$ cat src/rtl/calc1_scheduler.sv
// calc1_scheduler: four requester ports share one ALU. Each port captures a
// two-cycle command (cmd+operand1, then operand2), a round-robin main FSM
// issues pending requests to the ALU one at a time, waits for completion
// or timeout, and returns the response to the originating port only.
module calc1_scheduler #(
  parameter int TIMEOUT = 15
) (
  input  logic        c_clk,
  input  logic        reset,
  input  logic [0:3]  req1_cmd_in,
  input  logic [0:3]  req2_cmd_in,
  input  logic [0:3]  req3_cmd_in,
  input  logic [0:3]  req4_cmd_in,
  input  logic [0:31] req1_data_in,
  input  logic [0:31] req2_data_in,
  input  logic [0:31] req3_data_in,
  input  logic [0:31] req4_data_in,
  output logic [0:1]  out_resp1,
  output logic [0:1]  out_resp2,
  output logic [0:1]  out_resp3,
  output logic [0:1]  out_resp4,
  output logic [0:31] out_data1,
  output logic [0:31] out_data2,
  output logic [0:31] out_data3,
  output logic [0:31] out_data4,
  output logic        alu_valid,
  output logic [0:3]  alu_cmd,
  output logic [0:31] alu_op1,
  output logic [0:31] alu_op2,
  input  logic        alu_done,
  input  logic [0:1]  alu_resp,
  input  logic [0:31] alu_result
);

  typedef enum logic [1:0] {P_IDLE, P_OP2, P_PEND} port_state_t;
  typedef enum logic [1:0] {IDLE, ISSUE, WAIT, RESP} state_t;

  localparam logic [1:0] RESP_ERR = 2'd2;

  // Only add, sub, shift-left and shift-right are forwarded to the ALU.
  function automatic logic cmd_ok(input logic [0:3] c);
    return (c == 4'd1) || (c == 4'd2) || (c == 4'd5) || (c == 4'd6);
  endfunction

  // Reset release is pipelined through two flops so no command is taken
  // on the first edges after the asynchronous reset lets go.
  logic [1:0] sync_reg;
  logic       run;

  // Reset-release synchroniser.
  always_ff @(posedge c_clk or negedge reset) begin
    if (!reset) sync_reg <= 2'b00;
    else        sync_reg <= {sync_reg[0], 1'b1};
  end

  assign run = sync_reg[1];

  // Per-port request inputs gathered into arrays for the generate loop.
  logic [0:3]  cmd_in  [4];
  logic [0:31] data_in [4];

  assign cmd_in[0]  = req1_cmd_in;
  assign cmd_in[1]  = req2_cmd_in;
  assign cmd_in[2]  = req3_cmd_in;
  assign cmd_in[3]  = req4_cmd_in;
  assign data_in[0] = req1_data_in;
  assign data_in[1] = req2_data_in;
  assign data_in[2] = req3_data_in;
  assign data_in[3] = req4_data_in;

  // Latched request contents seen by the main FSM.
  logic [0:3]  port_cmd [4];
  logic [0:31] port_op1 [4];
  logic [0:31] port_op2 [4];
  logic [3:0]  pend;
  logic [3:0]  inv;
  logic [3:0]  rel;
  logic [0:1]  resp_arr [4];
  logic [0:31] data_arr [4];

  state_t      state_reg, state_next;
  logic [1:0]  grant_reg, grant_next;
  logic [1:0]  rr_reg, rr_next;
  logic [7:0]  cnt_reg, cnt_next;
  logic [0:1]  resp_reg, resp_next;
  logic [0:31] data_reg, data_next;
  logic [0:3]  alu_cmd_reg, alu_cmd_next;
  logic [0:31] op1_reg, op1_next;
  logic [0:31] op2_reg, op2_next;

  genvar gi;
  generate
    for (gi = 0; gi < 4; gi++) begin : gen_port
      port_state_t pstate_reg, pstate_next;
      logic [0:3]  cmd_reg;
      logic [0:31] op1_reg_p;
      logic [0:31] op2_reg_p;
      logic        bad_reg;

      // Capture state and operands; commands arriving outside P_IDLE are dropped.
      always_ff @(posedge c_clk or negedge reset) begin
        if (!reset) begin
          pstate_reg <= P_IDLE;
          cmd_reg    <= '0;
          op1_reg_p  <= '0;
          op2_reg_p  <= '0;
          bad_reg    <= 1'b0;
        end else begin
          pstate_reg <= pstate_next;
          if (pstate_reg == P_IDLE && run && cmd_in[gi] != 4'd0) begin
            cmd_reg   <= cmd_in[gi];
            op1_reg_p <= data_in[gi];
          end
          if (pstate_reg == P_OP2) begin
            op2_reg_p <= data_in[gi];
            bad_reg   <= !cmd_ok(cmd_reg);
          end
        end
      end

      // Port capture next-state: IDLE -> OP2 -> PEND, released by the main FSM.
      always_comb begin
        pstate_next = pstate_reg;
        case (pstate_reg)
          P_IDLE:  if (run && cmd_in[gi] != 4'd0) pstate_next = P_OP2;
          P_OP2:   pstate_next = P_PEND;
          P_PEND:  if (rel[gi]) pstate_next = P_IDLE;
          default: pstate_next = P_IDLE;
        endcase
      end

      assign pend[gi]     = (pstate_reg == P_PEND);
      assign inv[gi]      = bad_reg;
      assign port_cmd[gi] = cmd_reg;
      assign port_op1[gi] = op1_reg_p;
      assign port_op2[gi] = op2_reg_p;
      assign rel[gi]      = (state_reg == RESP) && (grant_reg == 2'(gi));
      assign resp_arr[gi] = rel[gi] ? resp_reg : 2'd0;
      assign data_arr[gi] = rel[gi] ? data_reg : 32'd0;
    end
  endgenerate

  // Round-robin pick: first pending port at or after rr_reg, wrapping.
  logic [1:0] pick;
  logic       found;
  logic [1:0] cand;

  // Cyclic priority search starting at the round-robin pointer.
  always_comb begin
    pick  = rr_reg;
    found = 1'b0;
    cand  = rr_reg;
    for (int k = 0; k < 4; k++) begin
      cand = rr_reg + k[1:0];
      if (!found && pend[cand]) begin
        pick  = cand;
        found = 1'b1;
      end
    end
  end

  // Main FSM registers and the issued/returned payload.
  always_ff @(posedge c_clk or negedge reset) begin
    if (!reset) begin
      state_reg   <= IDLE;
      grant_reg   <= 2'd0;
      rr_reg      <= 2'd0;
      cnt_reg     <= 8'd0;
      resp_reg    <= 2'd0;
      data_reg    <= 32'd0;
      alu_cmd_reg <= 4'd0;
      op1_reg     <= 32'd0;
      op2_reg     <= 32'd0;
    end else begin
      state_reg   <= state_next;
      grant_reg   <= grant_next;
      rr_reg      <= rr_next;
      cnt_reg     <= cnt_next;
      resp_reg    <= resp_next;
      data_reg    <= data_next;
      alu_cmd_reg <= alu_cmd_next;
      op1_reg     <= op1_next;
      op2_reg     <= op2_next;
    end
  end

  // Main FSM next-state: grant, issue, wait for done/timeout, respond.
  always_comb begin
    state_next   = state_reg;
    grant_next   = grant_reg;
    rr_next      = rr_reg;
    cnt_next     = cnt_reg;
    resp_next    = resp_reg;
    data_next    = data_reg;
    alu_cmd_next = alu_cmd_reg;
    op1_next     = op1_reg;
    op2_next     = op2_reg;
    case (state_reg)
      IDLE: begin
        if (found) begin
          grant_next = pick;
          if (inv[pick]) begin
            // Invalid requests are answered directly without touching the ALU.
            state_next = RESP;
            resp_next  = RESP_ERR;
            data_next  = 32'd0;
          end else begin
            state_next   = ISSUE;
            alu_cmd_next = port_cmd[pick];
            op1_next     = port_op1[pick];
            op2_next     = port_op2[pick];
          end
        end
      end
      ISSUE: begin
        cnt_next   = 8'd0;
        state_next = WAIT;
      end
      WAIT: begin
        cnt_next = cnt_reg + 8'd1;
        // Done takes priority over a timeout landing in the same cycle.
        if (alu_done) begin
          resp_next  = alu_resp;
          data_next  = alu_result;
          state_next = RESP;
        end else if (cnt_reg == 8'(TIMEOUT - 1)) begin
          resp_next  = RESP_ERR;
          data_next  = 32'd0;
          state_next = RESP;
        end
      end
      RESP: begin
        rr_next    = grant_reg + 2'd1;
        state_next = IDLE;
      end
      default: state_next = IDLE;
    endcase
  end

  assign alu_valid = (state_reg == ISSUE);
  assign alu_cmd   = alu_cmd_reg;
  assign alu_op1   = op1_reg;
  assign alu_op2   = op2_reg;

  assign out_resp1 = resp_arr[0];
  assign out_resp2 = resp_arr[1];
  assign out_resp3 = resp_arr[2];
  assign out_resp4 = resp_arr[3];
  assign out_data1 = data_arr[0];
  assign out_data2 = data_arr[1];
  assign out_data3 = data_arr[2];
  assign out_data4 = data_arr[3];

endmodule

$ cat config.mk
export PLATFORM = ihp-sg13g2
export DESIGN_NAME = calc1_scheduler
export DESIGN_NICKNAME = d
export VERILOG_FILES = /design/src/rtl/calc1_scheduler.sv
export SDC_FILE = /design/constraint.sdc
export NUM_CORES = 1
export LEC_CHECK = 0
export ABC_AREA = 1
export ABC_CLOCK_PERIOD_IN_PS = 5350
export BUFFER_PORTS_ARGS = -buffer_cell sg13g2_buf_2
export CORE_MARGIN = 24
export CORE_UTILIZATION = 60
export DETAILED_ROUTE_END_ITERATION = 16
export PLACE_DENSITY = 0.92
export SYNTH_ARGS = -nofsm -noshare
export SYNTH_HDL_FRONTEND = slang
export SYNTH_SLANG_ARGS = --single-unit
$ cat constraint.sdc
create_clock -name c_clk -period 5.35 [get_ports c_clk]
set_clock_uncertainty 0.1 [all_clocks]
set_input_delay 0 -clock c_clk [delete_from_list [all_inputs] [get_ports c_clk]]
set_output_delay 0 -clock c_clk [all_outputs]
set_load 0.005 [all_outputs]
=== Yosys cells after proc, flatten, opt, wreduce, memory -nomap -nowiden ===
Cells that the tools add are included.
Widths: inputs -> output; s select.

* Bits of input ports: 181
* Bits in registers: 402
* Output and inout port bits: 205
* Logic and storage cells: 205

* Bitwise gates (word level): 2
* Equality and inequality tests: 42
* $lt $le $gt $ge: 6
* Mux-type cells: 62
* $add $sub $neg: 5
* Reduce and logical (&&, ||, !) cells: 58

{| class="wikitable"
|+ Operators with widths
! kind !! number
|-
| $mux 32 || 12
|-
| $bmux 32 s2 || 2
|-
| $pmux 32 s2 || 1
|-
| $mux 2 || 23
|-
| $eq 4x3->1 const B || 8
|-
| $pmux 2 s3 || 4
|-
| $logic_and 1x1->1 || 19
|-
| $eq 2x2->1 const B || 8
|-
| $eq 4x1->1 const B || 4
|-
| $eq 4x2->1 const B || 4
|-
| $ne 2x1->1 const B || 8
|-
| $pmux 8 s2 || 1
|-
| $reduce_bool 4->1 || 4
|-
| $lt 2x3->1 const B || 5
|-
| $eq 2x1->1 const B || 6
|-
| $logic_not 2->1 || 6
|-
| $logic_or 1x1->1 || 12
|-
| $reduce_and 2->1 || 6
|-
| $bmux 1 s2 || 5
|-
| $mux 1 || 9
|-
| $add 8x1->8 const B || 1
|-
| $bmux 4 s2 || 1
|-
| $eq 8x4->1 const B || 1
|-
| $mux 4 || 2
|-
| other kinds (13) || 23
|}

=== Logic depth before layout (Yosys ltp) ===
Gate-level depths: netlist of the first run.

* Depth in word-level cells: 18
* Depth in mapped cells: 23
* Gate-level depth less buffers: 18

=== Worst setup path before layout of the first run ===
OpenSTA, ideal clock, no wires.

* Path kind: register to register
* Start: reg rr_reg[0]
* End: reg alu_cmd_reg, in the netlist alu_cmd[1]
* Arrival: 1,547 ps
* Setup time: 118 ps
* Stages on the path, launching flop included: 20
* Buffers on the path: 5
* Data required time: 5,132 ps
* Slack: 3,585 ps
* Period minus slack after synthesis: 1,765 ps
* Path through: dfrbpq_1 > buf_8 > xnor2_1 > nand3_1 > nand2_1 > nand2_2 > nor2b_2 > nand3_1 > nand3_1 > nand2_1 > buf_8 > nand2_1 > nand3_1 > nand2_2 > nand2_2 > buf_8 > buf_8 > buf_16 > nand2_2 > nand2_2

* Cells in the longest elaborated chain, start to end: 16
* Elaborated cells between the ends (all ways): 32
* Classes of those cells: add/sub: 3; mux: 20; bitwise: 2; reduce/logical: 7

{| class="wikitable"
|+ RTL lines
! item !! line !! text
|-
| start, declared || 83 || <nowiki>logic [1:0] rr_reg, rr_next;</nowiki>
|-
| start signal, assigned || 177 || <nowiki>rr_reg <= rr_next;</nowiki>
|-
| branches (longest 16 deep; another with $add 2x1->2) || n/a ||
|-
| end signal, assigned || 181 || <nowiki>alu_cmd_reg <= alu_cmd_next;</nowiki>
|-
| end, declared || 87 || <nowiki>logic [0:3] alu_cmd_reg, alu_cmd_next;</nowiki>
|}

Several ways; the timed one is not identified. The select of a mux whose other input is x is not followed.
A chain may end at the register's enable or synchronous reset.

=== Final worst setup path of the first run ===
* Start: reg rr_reg[1]
* End: reg op1_reg, in the netlist alu_op1[14]

* Cells in the longest elaborated chain, start to end: 16
* Elaborated cells between the ends (all ways): 32
* Classes of those cells: add/sub: 3; mux: 20; bitwise: 2; reduce/logical: 7

{| class="wikitable"
|+ RTL lines
! item !! line !! text
|-
| branches (longest 16 deep; another with $add 2x1->2) || n/a ||
|-
| end signal, assigned || 182 || <nowiki>op1_reg <= op1_next;</nowiki>
|-
| end, declared || 88 || <nowiki>logic [0:31] op1_reg, op1_next;</nowiki>
|}

Several ways; the timed one is not identified. The select of a mux whose other input is x is not followed.

==> summary.md, run 1 <==
| Metric | Value |
|---|---|
| Status | finished clean |
| Worst Setup End Kind | register |
| Syn avg cell area | 15.5 um^2 |
| Power per cell area | 330 nW/um^2 |
| Final core occ | 77.2% |
| Crit Path Class | reg2reg |
| WL/cell | 35.2 um |
| Hold Buf Count CTS | 183 |
| Synth Cell Area | 34,800 um^2 |
| Rel. slew slack | 85.3% |
| Clock-pin transition on the worst setup and hold timing paths | 0.03 ns |
| Hold crit path type | reg2reg |
| Crit path DAT | 3.39 ns |
| Post-route DRC | 0 |
| Die footprint | 83,400 um^2 |
| Area delta synth->final | 27.1% |
| Start of the worst register-to-register path | rr_reg[1] |
| Max cap viols | 0 |
| Yosys reg bits | 402 |
| # IOs | 386 |
| Num CTS Buffers | 60 |
| Vias in the first global route | 19,336 |
| Die width | 289 um |
| Pre-CTS WS | 2.47 ns |
| Setup violators final | 0 |
| Largest area contributor in the netlist | dfrbpq_1 |
| Detailed Route Iter0 Violations | 2,228 |
| Fin cells | 2,983 |
| DR vias | 20,341 |
| Most common cell after layout, fill and taps aside | nand2_1 |
| Clock sinks | 402 |
| Synth cell types | 28 |
| Port-buffer cells | 385 |
| Placed cells | 2,734 |
| Final slew viol count | 0 |
| Final Hold Fails | 0 |
| Hold_ws | 0.0935 ns |
| R2R Path End | alu_op1[14] |
| Fin crit period | 3.27 ns |
| YS warnings | 1 |
| DP Wirelength | 68,600 um |
| Dominant synthesized flop cell | dfrbpq_1 |
| TNS Setup | 0 ns |
| R2R setup slack | 2.08 ns |
| Leak | 1250 nW |
| Initial Utilization | 60.7% |
| Peak VDD IR | 0.00580 V |
| Worst slew pin tran | 0.370 ns |
| Hold depth | 0 |
| CP Launch Point | rr_reg[1] |
| CTS tree | built |
| Synth Instances | 2,247 |
| RSZ-0062 raised after global routing | false |
| Worst Path Max Fanout | 8 |
| Post_cts resized | 0 |
| Clk buf depth | 3 |
| Fmax | 306 MHz |
| Gr usage total | 15.9% |
| Largest net degree at the start of global routing | 9 |
| Worst setup margin | 2.08 ns |
| Fraction of layout cells with a size suffix above 1 | 17.6% |
| Postcts setup bufs | 0 |
| Biggest regs | gen_port.op1_reg_p: 128 flops, gen_port.op2_reg_p: 128 flops |
| CTS H-tree depth | 3 |
| Die height | 289 um |
| Final period util | 61.1% |
| GPL Wtd Cong | 0.621 |
| Worst reg2reg path depth | 20 |
| Ant. Diodes | 0 |
| Synth top area cells | dfrbpq_1 (57%), nand2_1 (15%), o21ai_1 (7.2%) |
| Initial antenna violation count | 0 |
| Overflow after GRT | 0 |
| Drt first pass iters | 5 |
| Post-route ant nets | 0 |
| First-pass GRT wire length | 154,000 um |
| Worst Hold End | sync_reg[1] |
| Pins over their fanout limit | 0 |
| Routed wire length | 105,000 um |
| Tapcells | 0 |
| Row count | 63 |
| Critical path required time | 5.47 ns |
| Sequential fraction of the synthesis area | 56.6% |
| Hold wc startpoint | sync_reg[0] |
| Root Buffer | buf_8 |
| Final net count | 3,160 |
| Clk Latency, worst-skew pair | 0.34 ns |
| Syn nets | 2,428 |
| Yosys top cell area share | 56.6% |
| Drt via density | 6.82 |
| Core area | 57,300 um^2 |
| Most frequent cells in the layout | nand2_1 (698), dfrbpq_1 (402), buf_2 (385) |
| Critical Path Source Type | register |
## synth_stat cells (2+ instances only)
| cell type | instances |
|---|---|
| buf_16 | 5 |
| nor3_1 | 5 |
| xnor2_1 | 2 |
| buf_2 | 27 |
| nor2b_1 | 3 |
| nand2_1 | 698 |
| buf_8 | 18 |
| dfrbpq_1 | 402 |
| buf_1 | 96 |
| nand2b_1 | 5 |
| nand3_1 | 27 |
| nand2_2 | 67 |
| a21oi_1 | 145 |
| buf_4 | 9 |
| nand4_1 | 5 |
| a22oi_1 | 73 |
| nor2_1 | 158 |
| nor2b_2 | 2 |
| xor2_1 | 5 |
| inv_1 | 211 |
| o21ai_1 | 277 |
## cells by family (layout without fill, tap and decap cells)
logic type / after synthesis / count (layout) / share of synthesized area [%]
AO/OA/AOI/OAI: 495 / 495 / 13.3
XOR/XNOR: 7 / 7 / 0.292
buffers and inverters: 369 / 1105 / 8.41
flip-flops: 402 / 402 / 56.6
multiplexers: 1 / 1 / 0.0522
other: 1 / 1 / 0.0209
AND/OR/NAND/NOR: 972 / 972 / 21.3
## report_power, final
part	switching [mW]	internal (mW)
clock network	0.917	1.66
registers	0.641	5.98
logic	3.66	1.71
total	5.22	9.35
## cell type report
type / instances / area [um^2]
clock buffers: 66 / 2800
fillers: 2017 / 13100
inverters: 214 / 1200
multi-input cells: 1475 / 12100
flip-flops and latches: 402 / 19700
tie cells: 1 / 7.26
repair buffers: 825 / 8350
## critical path, stage by stage, from the launching register on
cell and delay [ns]:
dfrbpq_1 0.29, xnor2_1 0.27, nand3_1 0.15, nand2_1 0.08, nand2_2 0.06, nor2b_2 0.09, nand3_1 0.16, nand2_2 0.07
nand2_1 0.05, nand2_1 0.07, buf_1 0.17, nand2_1 0.14, nand3_1 0.08, nand2_2 0.09, nand2_2 0.13, buf_1 0.22
buf_1 0.27, buf_1 0.26, buf_1 0.24, nand2_2 0.10, nand2_2 0.05
## through the flow
step / area [um^2] / power, mW
6_report: 44200 / 14.6
3_3_place_gp: 38400 / 11.0
4_1_cts: 44200 / 14.1
5_1_grt: 44200 / 15.2
2_1_floorplan: 34800 / 10.0
3_5_place_dp: 38400 / 11.3
## worst max path at each step
stage / endpoint / slack (ns)
3_3_place_gp: alu_op2[19] / 2.70
4_1_cts: alu_op2[19] / 2.35
5_1_grt: alu_op1[21] / 1.92
2_1_floorplan: alu_cmd[1] / 3.59
3_5_place_dp: alu_op1[19] / 2.47
6_report: alu_op1[14] / 2.08
## per-layer routing
metal   global-route usage (%)  routed length (um)  part of all wire (%)  vias up
Metal1                       -                   -                     -     8921
Metal5                       0                 149                  0.14        -
Metal3                    21.5               41000                    39     1681
Metal4                    4.41               14800                    14       43
Metal2                    40.3               49100                    47     9696
(Power assumes the default switching activity.)
==> run 2, diff against run 1 <==
--- a/config.mk
+++ b/config.mk
@@ -6,12 +6,12 @@
 export NUM_CORES = 1
 export LEC_CHECK = 0
 export ABC_AREA = 1
-export ABC_CLOCK_PERIOD_IN_PS = 5350
+export ABC_CLOCK_PERIOD_IN_PS = 3100
 export BUFFER_PORTS_ARGS = -buffer_cell sg13g2_buf_2
 export CORE_MARGIN = 24
-export CORE_UTILIZATION = 60
+export CORE_UTILIZATION = 56
 export DETAILED_ROUTE_END_ITERATION = 16
-export PLACE_DENSITY = 0.92
+export PLACE_DENSITY = 0.87
 export SYNTH_ARGS = -nofsm -noshare
 export SYNTH_HDL_FRONTEND = slang
 export SYNTH_SLANG_ARGS = --single-unit
==> constraint.sdc (replaced) <==
create_clock -name c_clk -period 3.1 [get_ports c_clk]
set_clock_uncertainty 0.1 [all_clocks]
set_input_delay 0 -clock c_clk [delete_from_list [all_inputs] [get_ports c_clk]]
set_output_delay 0 -clock c_clk [all_outputs]
set_load 0.005 [all_outputs]
==> run 2 against run 1 <==
Compared with the run above:
- worst setup slack lost 1.7 ns
- sequential power rose by 71%
- combinational power up 63%
- largest power group unchanged
- highest routed layer unchanged
==> summary.md, run 2 (synthesized netlist as in run 1, its figures left out) <==
| Metric | Value |
|---|---|
| GPL Wtd Cong | 0.620 (was 0.621) |
| Overflow after GRT | 0 (unchanged) |
| CTS tree | built (unchanged) |
| Post-route DRC | 0 (unchanged) |
| Int Pwr | 16.1 mW (was 9.35 mW) |
| Fmax | 362 MHz (was 306 MHz) |
| CTS H-tree depth | 3 (unchanged) |
| Rel. slew slack | 87.8% (was 85.3%) |
| Area delta synth->final | 27.2% (was 27.1%) |
| Hold_ws | 0.0945 ns (was 0.0935 ns) |
| Switching Share | 34.1% (was 35.8%) |
| Worst Hold End | sync_reg[1] (unchanged) |
| Ant. Diodes | 0 (unchanged) |
| Row count | 65 (was 63) |
| Most common cell after layout, fill and taps aside | nand2_1 (unchanged) |
| Port-buffer cells | 385 (unchanged) |
| Register area | 19,700 um^2 (unchanged) |
| Crit Path Class | reg2reg (unchanged) |
| Reg power frac | 46.2% (was 45.4%) |
| Die height | 297 um (was 289 um) |
| Placed cells | 2,739 (was 2,734) |
| WL Metal2 | 45,300 um (was 49,100 um) |
| Post_cts resized | 0 (unchanged) |
| Worst setup margin | 0.338 ns (was 2.08 ns) |
| Detail Route Metal3 WL | 39,800 um (was 41,000 um) |
| Drt via density | 6.39 (was 6.82) |
| Combinational Power Share | 35.8% (was 36.9%) |
| Peak VDD IR | 0.0158 V (was 0.00580 V) |
| Vias in the first global route | 18,530 (was 19,336) |
| First-pass GRT wire length | 138,000 um (was 154,000 um) |
| Routed wire length | 92,600 um (was 105,000 um) |
| Largest net degree at the start of global routing | 9 (unchanged) |
| R2R Path End | alu_op1[20] (was alu_op1[14]) |
| Crit path DAT | 2.87 ns (was 3.39 ns) |
| Clk Latency, worst-skew pair | 0.34 ns (about the same) |
| # IOs | 386 (unchanged) |
| Net Switching | 8.34 mW (was 5.22 mW) |
| Tapcells | 0 (unchanged) |
| Biggest regs | gen_port.op1_reg_p: 128 flops, gen_port.op2_reg_p: 128 flops (unchanged) |
| Fin crit period | 2.76 ns (was 3.27 ns) |
| RSZ-0062 raised after global routing | false (unchanged) |
| Worst Setup End Kind | register (unchanged) |
| Core area | 61,200 um^2 (was 57,300 um^2) |
| Post-route ant nets | 0 (unchanged) |
| Final Instance Area | 44,200 um^2 (about the same) |
| Hold crit path type | reg2reg (unchanged) |
| Final core occ | 72.3% (was 77.2%) |
| Gr usage total | 13.2% (was 15.9%) |
| Clock-pin transition on the worst setup and hold timing paths | 0.03 ns (about the same) |
| Fillers | 2,477 (was 2,017) |
| Max cap viols | 0 (unchanged) |
| Start of the worst register-to-register path | rr_reg[0] (was rr_reg[1]) |
| Worst slew pin tran | 0.305 ns (was 0.370 ns) |
| TNS Setup | 0 ns (unchanged) |
| Pre-CTS WS | 0.482 ns (was 2.47 ns) |
| Final slew viol count | 0 (unchanged) |
| Clk pwr share | 18.0% (was 17.7%) |
| Num CTS Buffers | 60 (unchanged) |
| Initial Utilization | 56.8% (was 60.7%) |
| Worst Path Max Fanout | 8 (unchanged) |
| Overall power | 24.5 mW (was 14.6 mW) |
| Hold depth | 0 (unchanged) |
| DR vias | 19,083 (was 20,341) |
| Final net count | 3,165 (was 3,160) |
| Final period util | 89.1% (was 61.1%) |
| Setup violators final | 0 (unchanged) |
| DP Wirelength | 67,500 um (was 68,600 um) |
| Fraction of layout cells with a size suffix above 1 | 17.6% (about the same) |
| Pins over their fanout limit | 0 (unchanged) |
| Worst reg2reg path depth | 20 (unchanged) |
| Critical Path Source Type | register (unchanged) |
| Clk buf depth | 3 (unchanged) |
| Leak | 1460 nW (was 1250 nW) |
| Fin cells | 2,988 (was 2,983) |
| Hold wc startpoint | sync_reg[0] (unchanged) |
| Power per cell area | 553 nW/um^2 (was 330 nW/um^2) |
| Clock sinks | 402 (unchanged) |
| Most frequent cells in the layout | nand2_1 (698), dfrbpq_1 (402), buf_2 (386) (was nand2_1 (698), dfrbpq_1 (402), buf_2 (385)) |
| Metal4 Routed Length | 7300 um (was 14,800 um) |
| Placed Area | 38,400 um^2 (about the same) |
| Initial antenna violation count | 0 (unchanged) |
| WL/cell | 31.0 um (was 35.2 um) |
| Status | finished clean (unchanged) |
| R2R setup slack | 0.34 ns (was 2.08 ns) |
| Root Buffer | buf_8 (unchanged) |
| Die footprint | 88,300 um^2 (was 83,400 um^2) |
| Footprint of the multi-input gates | 12,100 um^2 (unchanged) |
| Drt first pass iters | 4 (was 5) |
| Final Hold Fails | 0 (unchanged) |
| Detailed Route Iter0 Violations | 1,434 (was 2,228) |
| Die width | 297 um (was 289 um) |
| Critical path required time | 3.21 ns (was 5.47 ns) |
-- run 2: cell count changes in the layout (fill, tap and decap cells not counted), sizes merged --
cell / previous run / this run
buf: 708 / 713
-- run 2: timing repair --
action                                  in CTS  in global routing
hold buffers                               183                  0
hold endpoints to repair                   309                  0
setup buffers                                0                  0
endpoints found under the setup margin       0                  0
-- run 2: routing by layer --
metal   part of all wire, %  GRT usage (%)  vias to the layer above
Metal1                    -              -                     8940
Metal3                   43           20.1                     1020
Metal2                   49           32.9                     9110
Metal4                  7.9           1.47                       13
Metal5                 0.13              0                        -
-- run 2: worst max-delay path, stage by stage, from the launching register on --
cell	delay, ns
dfrbpq_1	0.28
inv_4	0.09
nand3_1	0.08
nand3_1	0.13
nand2_2	0.07
nand2_2	0.07
nor2b_2	0.07
nand3_1	0.15
nand2_2	0.07
nand2_1	0.05
nand2_1	0.12
buf_1	0.18
nand2_1	0.08
nand3_1	0.07
nand2_2	0.07
nand2_2	0.12
buf_1	0.24
buf_1	0.23
buf_1	0.20
nand2_1	0.09
nand2_1	0.06
-- run 2: worst max-delay path by stage --
| stage | slack, ns | cells past startpoint | start | endpoint |
|---|---|---|---|---|
| finish | 0.34 | 20 | rr_reg[0] | alu_op1[20] |
| detailed placement | 0.48 | 19 | rr_reg[0] | alu_op1[20] |
| global route | 0.15 | 20 | rr_reg[0] | alu_op1[20] |
| floorplan | 1.34 | 19 | rr_reg[0] | alu_cmd[1] |
| global placement | 0.66 | 19 | rr_reg[0] | alu_op1[21] |
| CTS | 0.44 | 19 | rr_reg[0] | alu_op1[20] |
-- run 2: layout make-up --
| cell class | instances | area share (%) |
|---|---|---|
| flip-flops and latches | 402 | 44.5 |
| multi-input cells | 1475 | 27.5 |
| repair buffers | 830 | 19.0 |
| tie cells | 1 | 0.0164 |
| inverters | 214 | 2.72 |
| clock buffers | 66 | 6.33 |
-- run 2: power by group through the flow --
stage	Combinational, mW	Sequential (mW)	Clock (mW)
after detailed placement	8.23	11.3	0
final	8.77	11.3	4.39
after floorplan	6.35	10.9	0
after global routing	9.63	11.5	4.56
after global placement	7.88	11.2	0
after CTS	8.46	11.3	4.35
